[config.mk]
export PLATFORM = asap7
export DESIGN_NAME = iir_decim_flat
export DESIGN_NICKNAME = d
export VERILOG_FILES = /design/src/rtl/filt_pkg.sv /design/src/rtl/iir_decim_if.sv /design/src/rtl/filt_sync_fifo.sv /design/src/rtl/iir_decim.sv /design/src/flat_wrapper.sv
export SDC_FILE = /design/constraint.sdc
export NUM_CORES = 1
export LEC_CHECK = 0
export BUFFER_PORTS_ARGS = -buffer_cell BUFx2_ASAP7_75t_R
export CORE_ASPECT_RATIO = 0.5
export CORE_MARGIN = 2
export CORE_UTILIZATION = 45
export CORNER = TC
export CTS_BUF_LIST = BUFx8_ASAP7_75t_R
export DETAILED_ROUTE_END_ITERATION = 16
export HOLD_SLACK_MARGIN = 6.0
export PLACE_DENSITY = 0.76
export SKIP_LAST_GASP = 1
export SLEW_MARGIN = 10
export SYNTH_ARGS = -nofsm -noshare
export SYNTH_HDL_FRONTEND = slang
export SYNTH_HIERARCHICAL = 1
export SYNTH_MINIMUM_KEEP_SIZE = 0
export SYNTH_SLANG_ARGS = --single-unit
[constraint.sdc]
# times in ps, capacitances in fF
create_clock -name clk -period 690 [get_ports clk]
set_input_delay 103.5 -clock clk [delete_from_list [all_inputs] [get_ports clk]]
set_output_delay 103.5 -clock clk [all_outputs]
set_load 2 [all_outputs]
[src/rtl/filt_pkg.sv]
// rtl/filt_pkg.sv - shared widths and arithmetic helpers for the filter output stages
package filt_pkg;

  // Widest signed value the helpers handle; bitwidth+LOG2R+1 must not exceed it.
  localparam int MAX_W = 64;

  // Accumulator width: one extra bit per doubling of the block length.
  function automatic int acc_w(input int bw, input int log2r);
    return bw + log2r;
  endfunction

  // Occupancy counter width; it must be able to hold the value depth itself.
  function automatic int level_w(input int depth);
    return $clog2(depth + 1);
  endfunction

  // Sign-extend the low w bits of v to MAX_W bits.
  function automatic logic signed [MAX_W-1:0] sext(input logic [MAX_W-1:0] v, input int w);
    logic signed [MAX_W-1:0] t;
    t = $signed(v << (MAX_W - w));
    return t >>> (MAX_W - w);
  endfunction

  // Divide by 2^sh, rounding half up; sh=0 returns v unchanged.
  function automatic logic signed [MAX_W-1:0] round_shift(input logic signed [MAX_W-1:0] v,
                                                           input int sh);
    logic signed [MAX_W-1:0] t;
    t = v;
    if (sh > 0) t = t + (MAX_W'(1) << (sh - 1));
    return t >>> sh;
  endfunction

endpackage

[src/rtl/iir_decim_if.sv]
// rtl/iir_decim_if.sv - sample input and decimated output bundle of iir_decim
interface iir_decim_if #(
  parameter int bitwidth   = 32,
  parameter int FIFO_DEPTH = 4
) ();
  logic                                       x_valid;
  logic [bitwidth-1:0]                        x;
  logic                                       sync;
  logic                                       y_valid;
  logic                                       y_ready;
  logic [bitwidth-1:0]                        y;
  logic [filt_pkg::level_w(FIFO_DEPTH)-1:0]   level;
  logic                                       overflow;

  // Upstream filter and downstream consumer side.
  modport master (
    output x_valid, x, sync, y_ready,
    input  y_valid, y, level, overflow
  );

  // Decimator side.
  modport slave (
    input  x_valid, x, sync, y_ready,
    output y_valid, y, level, overflow
  );
endinterface

[src/rtl/filt_sync_fifo.sv]
// rtl/filt_sync_fifo.sv - first-word fall-through synchronous FIFO, push allowed while full if popping
module filt_sync_fifo
  import filt_pkg::*;
#(
  parameter int width = 32,
  parameter int depth = 4,
  localparam int LW    = level_w(depth),
  localparam int PTR_W = $clog2(depth)
) (
  input  logic             clk,
  input  logic             rst,
  input  logic             push,
  input  logic [width-1:0] din,
  input  logic             pop,
  output logic [width-1:0] dout,
  output logic             empty,
  output logic             full,
  output logic [LW-1:0]    level
);

  logic [width-1:0] mem_q [depth];
  logic [width-1:0] mem_d [depth];
  logic [PTR_W-1:0] wr_ptr_q, wr_ptr_d;
  logic [PTR_W-1:0] rd_ptr_q, rd_ptr_d;
  logic [LW-1:0]    count_q,  count_d;
  logic             do_push, do_pop;

  assign empty = (count_q == '0);
  assign full  = (count_q == LW'(depth));
  assign level = count_q;
  // Head entry is visible as soon as it is stored; zero keeps the bus quiet when empty.
  assign dout  = empty ? '0 : mem_q[rd_ptr_q];

  // Next-state: pointer advance, storage write and occupancy update.
  always_comb begin
    mem_d    = mem_q;
    wr_ptr_d = wr_ptr_q;
    rd_ptr_d = rd_ptr_q;
    count_d  = count_q;
    do_pop   = pop & ~empty;
    // When full, the slot being written is the one the pop frees this edge.
    do_push  = push & (~full | do_pop);
    if (do_push) begin
      mem_d[wr_ptr_q] = din;
      wr_ptr_d        = wr_ptr_q + PTR_W'(1);
    end
    if (do_pop) rd_ptr_d = rd_ptr_q + PTR_W'(1);
    case ({do_push, do_pop})
      2'b10:   count_d = count_q + LW'(1);
      2'b01:   count_d = count_q - LW'(1);
      default: count_d = count_q;
    endcase
  end

  // State registers; storage needs no reset since dout is masked while empty.
  always_ff @(posedge clk) begin
    mem_q <= mem_d;
    if (rst) begin
      wr_ptr_q <= '0;
      rd_ptr_q <= '0;
      count_q  <= '0;
    end else begin
      wr_ptr_q <= wr_ptr_d;
      rd_ptr_q <= rd_ptr_d;
      count_q  <= count_d;
    end
  end

endmodule

[src/rtl/iir_decim.sv]
// rtl/iir_decim.sv - block-average decimator with rounding and buffered valid/ready output
module iir_decim
  import filt_pkg::*;
#(
  parameter int bitwidth   = 32,
  parameter int LOG2R      = 2,
  parameter int FIFO_DEPTH = 4
) (
  input  logic clk,
  input  logic rst,
  iir_decim_if.slave bus
);

  localparam int R     = 1 << LOG2R;
  localparam int ACC_W = acc_w(bitwidth, LOG2R);
  localparam int LW    = level_w(FIFO_DEPTH);
  localparam int PH_W  = (LOG2R > 0) ? LOG2R : 1;

  logic [PH_W-1:0]     phase_q, phase_d;
  logic [ACC_W-1:0]    acc_q, acc_d;
  logic                overflow_q, overflow_d;

  logic signed [MAX_W-1:0] x_ext, acc_ext, sum;
  logic                phase_first, phase_last;
  logic                dump;
  logic [bitwidth-1:0] r;

  logic                fifo_empty, fifo_full, fifo_pop;
  logic [bitwidth-1:0] fifo_dout;
  logic [LW-1:0]       fifo_level;

  assign fifo_pop     = bus.y_ready & ~fifo_empty;
  assign bus.y_valid  = ~fifo_empty;
  assign bus.y        = fifo_dout;
  assign bus.level    = fifo_level;
  assign bus.overflow = overflow_q;

  // Block accumulation, dump decision and sticky overflow tracking.
  always_comb begin
    phase_d     = phase_q;
    acc_d       = acc_q;
    overflow_d  = overflow_q;
    dump        = 1'b0;
    phase_first = (phase_q == '0);
    phase_last  = (phase_q == PH_W'(R - 1));
    x_ext       = sext(MAX_W'(bus.x), bitwidth);
    acc_ext     = sext(MAX_W'(acc_q), ACC_W);
    // The first sample of a block replaces whatever the accumulator held.
    sum         = (phase_first ? '0 : acc_ext) + x_ext;
    r           = bitwidth'(round_shift(sum, LOG2R));
    if (bus.sync) begin
      // Realign: a concurrent sample opens the new block and never dumps.
      phase_d    = '0;
      acc_d      = '0;
      overflow_d = 1'b0;
      if (bus.x_valid) begin
        phase_d = (R == 1) ? '0 : PH_W'(1);
        acc_d   = ACC_W'(x_ext);
      end
    end else if (bus.x_valid) begin
      acc_d   = ACC_W'(sum);
      phase_d = phase_last ? '0 : phase_q + PH_W'(1);
      dump    = phase_last;
      if (phase_last && fifo_full && !fifo_pop) overflow_d = 1'b1;
    end
  end

  // Accumulator, phase and overflow registers.
  always_ff @(posedge clk) begin
    if (rst) begin
      phase_q    <= '0;
      acc_q      <= '0;
      overflow_q <= 1'b0;
    end else begin
      phase_q    <= phase_d;
      acc_q      <= acc_d;
      overflow_q <= overflow_d;
    end
  end

  filt_sync_fifo #(
    .width (bitwidth),
    .depth (FIFO_DEPTH)
  ) u_fifo (
    .clk   (clk),
    .rst   (rst),
    .push  (dump),
    .din   (r),
    .pop   (fifo_pop),
    .dout  (fifo_dout),
    .empty (fifo_empty),
    .full  (fifo_full),
    .level (fifo_level)
  );

endmodule

[src/flat_wrapper.sv]
// flat-port wrapper written by rule: the top's interface ports become plain ports
module iir_decim_flat import filt_pkg::*;
#(
  parameter int bitwidth   = 32,
  parameter int LOG2R      = 2,
  parameter int FIFO_DEPTH = 4
)
  (clk, rst, bus_x_valid, bus_x, bus_sync, bus_y_ready, bus_y_valid, bus_y, bus_level, bus_overflow);
  iir_decim_if #(.bitwidth(bitwidth), .FIFO_DEPTH(FIFO_DEPTH)) bus_i ();
  input  logic clk;
  input  logic rst;
  input wire logic [$bits(bus_i.x_valid)-1:0] bus_x_valid;
  input wire logic [$bits(bus_i.x)-1:0] bus_x;
  input wire logic [$bits(bus_i.sync)-1:0] bus_sync;
  input wire logic [$bits(bus_i.y_ready)-1:0] bus_y_ready;
  output wire logic [$bits(bus_i.y_valid)-1:0] bus_y_valid;
  output wire logic [$bits(bus_i.y)-1:0] bus_y;
  output wire logic [$bits(bus_i.level)-1:0] bus_level;
  output wire logic [$bits(bus_i.overflow)-1:0] bus_overflow;
  assign bus_i.x_valid = bus_x_valid;
  assign bus_i.x = bus_x;
  assign bus_i.sync = bus_sync;
  assign bus_i.y_ready = bus_y_ready;
  assign bus_y_valid = bus_i.y_valid;
  assign bus_y = bus_i.y;
  assign bus_level = bus_i.level;
  assign bus_overflow = bus_i.overflow;
  iir_decim #(.bitwidth(bitwidth), .LOG2R(LOG2R), .FIFO_DEPTH(FIFO_DEPTH)) u_core (.clk(clk), .rst(rst), .bus(bus_i));
endmodule
==> flow_metrics.py <==
metrics = {
    "synth": {
        "synthCells": 1682,
        "synth_seq_area_share": 0.2541,
        "synth_area_sq_um": 197.4,
        "syn_avg_cell_area_sq_um": 0.1174,
        "synth_top_flop_cell": "DFFHQNx1",
        "syn-num-nets": 1720,
        "yosys_warnings": 34,
        "synth_seq_cells": 172,
        "synth-async-reset-ratio": 0,
        "netlist-cell-type-count": 49,
    },
    "clock_tree": {
        "htreeDepth": 4,
        "worstSkewPairLatency_ps": 67,
        "postCtsSetupRepairBufs": 0,
        "cts_buffers": 17,
        "cts_hold_buf": 0,
        "clock-sinks": 172,
        "cts_root_buf": "BUFx8",
        "cts_tree": "built",
        "cts_buffer_depth": 2,
        "clk_pin_slew_ps": 20,
        "ctsResizeCount": 0,
    },
    "min_path": {
        "hold_path_depth": 2,
        "hold_class": "flop to flop",
    },
    "sta": {
        "rsz0062_at_grt": "no",
        "setup_viol": 0,
        "hold_viol": 0,
        "report.final.slew_viol_count": 0,
        "skew_ps": 6.435,
        "max_slew.worst_pin.slew_ps": 281.0,
        "fin_crit_ps": 668.7,
        "relSlewSlack": 0.1217,
        "fin_crit_sh": 0.9692,
        "fmax_ghz": 1.495,
        "timing.setup.tns_ps": 0,
    },
    "die": {
        "ios": 74,
        "row_count": 54,
        "dieWidth_um": 33.62,
        "start_util": 0.4584,
        "core_region_area_sq_um": 430.7,
        "dieArea_sq_um": 632.4,
        "die_h_um": 18.81,
    },
    "grt": {
        "overflow": 0,
        "grt_pass1_vias": 13050,
        "track_usage": 0.08415,
        "grt_pass1_wl_um": 6984,
        "grt_max_degree": 131,
    },
    "placement": {
        "portBuffers": 73,
        "dp.cells": 1787,
        "place_congestion": 0.5861,
        "hpwlAfterDp_um": 3126,
    },
    "routing": {
        "routed-via-count": 15370,
        "drt_wl_total_um": 4592,
        "drt-m2-wl_um": 1765,
        "wl_m3_um": 2181,
        "ant_nets": 0,
        "drtIter0Drc": 448,
        "drt_first_pass_iters": 4,
        "drcViolationCount": 0,
        "wl_per_cell_um": 2.526,
        "viasPerCell": 8.456,
        "routed.top_layer": "M5",
        "m4_length_um": 529,
    },
    "job": {
        "maxCapViolCount": 0,
    },
    "finish": {
        "instances_no_fill": 1818,
        "fill_cells": 2169,
        "final_nets": 1708,
        "layout-drive-gt1-share": 0.3876,
        "num_antenna_cells": 0,
        "syn_to_final_growth_pct": 3.006,
    },
    "setup_path": {
        "rr_worst_depth": 16,
        "critPathLaunchType": "flop",
        "cp_max_fo": 65,
        "crit_type": "flop to flop",
        "critPathCaptureType": "flop",
        "required_ps": 750,
        "arrival_ps": 729,
    },
    "pwr": {
        "p_per_area_mw_per_mm2": 3469,
        "p_leak_nw": 195.5,
        "vdd_drop_max_mv": 1.751,
    },
    "run_status": {
        "status": "completed",
    },
}
[through the flow]
| stage | utilization | setup WS, ps | total power (W) | hold WS (ps) | instance area, sq um |
|---|---|---|---|---|---|
| after CTS | 0.4722 | 36.62 | 0.0007045 | 64.97 | 203.3 |
| after floorplan | - | 2.130 | 0.0004759 | 63.34 | 197.8 |
| after global placement | 0.4612 | 19.58 | 0.0004960 | 64.49 | 198.6 |
| after detailed placement | 0.4612 | 15.99 | 0.0004968 | 64.51 | 198.6 |
| after global routing | 0.4722 | 2.825 | 0.0007217 | 66.48 | 203.3 |
| final | 0.4722 | 21.26 | 0.0007053 | 64.77 | 203.3 |
[layout make-up]
type | count | area, sq um | area share
Tap cell | 136 | 3.966 | 0.01950
Timing Repair Buffer | 99 | 7.946 | 0.03908
Inverter | 177 | 7.902 | 0.03886
Multi-Input combinational cell | 1203 | 128.6 | 0.6326
Clock inverter | 13 | 1.560 | 0.007672
Clock buffer | 18 | 3.149 | 0.01549
Sequential cell | 172 | 50.18 | 0.2468
[cells by family (layout without fill, tap and decap cells)]
| logic type | Yosys count | after routing | share of synthesized area |
|---|---|---|---|
| simple gates | 492 | 492 | 0.2277 |
| compound gates | 595 | 595 | 0.3293 |
| buf+inv | 307 | 307 | 0.09549 |
| flops | 172 | 172 | 0.2541 |
| xor+xnor | 107 | 107 | 0.08708 |
| fa+ha+maj | 9 | 9 | 0.006352 |
[worst max-delay path, stage by stage (launching register included)]
cell and delay [ps]:
DFFHQNx1 66, BUFx3 36, NAND2x1 15, BUFx6f 25
BUFx6f 34, OA211x2 67, AO221x1 40, AO21x1 30
AO32x1 38, AO211x2 31, AO21x1 25, XOR2x2 43
AND5x1 49, AND5x1 46, XNOR2x2 41, OR3x1 29
OA21x2 18
[per-layer routing]
| layer | track usage | vias up |
|---|---|---|
| M1 | - | 5871 |
| M2 | 0.2050 | 8359 |
| M3 | 0.1637 | 1040 |
| M4 | 0.02265 | 103 |
| M5 | 0.01738 | 0 |
| M6 | 0 | 0 |
| M7 | 0 | - |
[power breakdown]
part / switching (W) / leakage [nW] / internal (W) / total (W)
logic: 0.0000870 / 152 / 0.0000819 / 0.000169
registers: 0.00000996 / 38.0 / 0.000309 / 0.000319
clock network: 0.000120 / 5.63 / 0.0000978 / 0.000218
total: 0.000217 / 195 / 0.000489 / 0.000705
[cells in the mapped netlist, types with 50 or more instances]
master	instances	share of area
AOI21x1	50	0.030
AO21x1	175	0.078
NAND2x1	101	0.045
OA211x2	116	0.069
XNOR2x2	82	0.067
OA21x2	118	0.061
OR3x1	61	0.027
BUFx2	99	0.037
DFFHQNx1	172	0.25
INVx1	172	0.038
AND2x2	102	0.045
AND3x1	97	0.043
[state kept, by name, indices dropped and copies added (netlist names)]
signal	count
u_core/acc_q	34
u_core/bus.overflow	1
u_core/phase_q	2
u_core/u_fifo/level	3
u_core/u_fifo/mem_q	128
u_core/u_fifo/rd_ptr_q	2
u_core/u_fifo/wr_ptr_q	2
[cells in the final DEF, fill, tap and decap left out, types with 21 or more instances in the layout]
master      n
AND2x2    102
AND3x1     95
AND4x1     24
AO21x1    175
AO21x2     30
AO22x1     21
AO32x1     25
AOI21x1    50
BUFx2      73
BUFx3      21
DFFHQNx1  171
INVx1     175
NAND2x1   101
NOR2x1     47
OA211x2   116
OA21x2    118
OR3x1      61
XNOR2x2    82
XOR2x2     23
[worst paths after layout]
| path | slack, ps | endpoint | start |
|---|---|---|---|
| setup reg to reg | 21 | u_core/u_fifo/mem_q[31] | u_core/phase_q[1] |
| hold / removal | 65 | u_core/u_fifo/mem_q[81] | u_core/u_fifo/mem_q[81] |
| setup / recovery | 21 | u_core/u_fifo/mem_q[31] | u_core/phase_q[1] |
| hold reg to reg | 65 | u_core/u_fifo/mem_q[81] | u_core/u_fifo/mem_q[81] |
(Power assumes the default switching activity.)
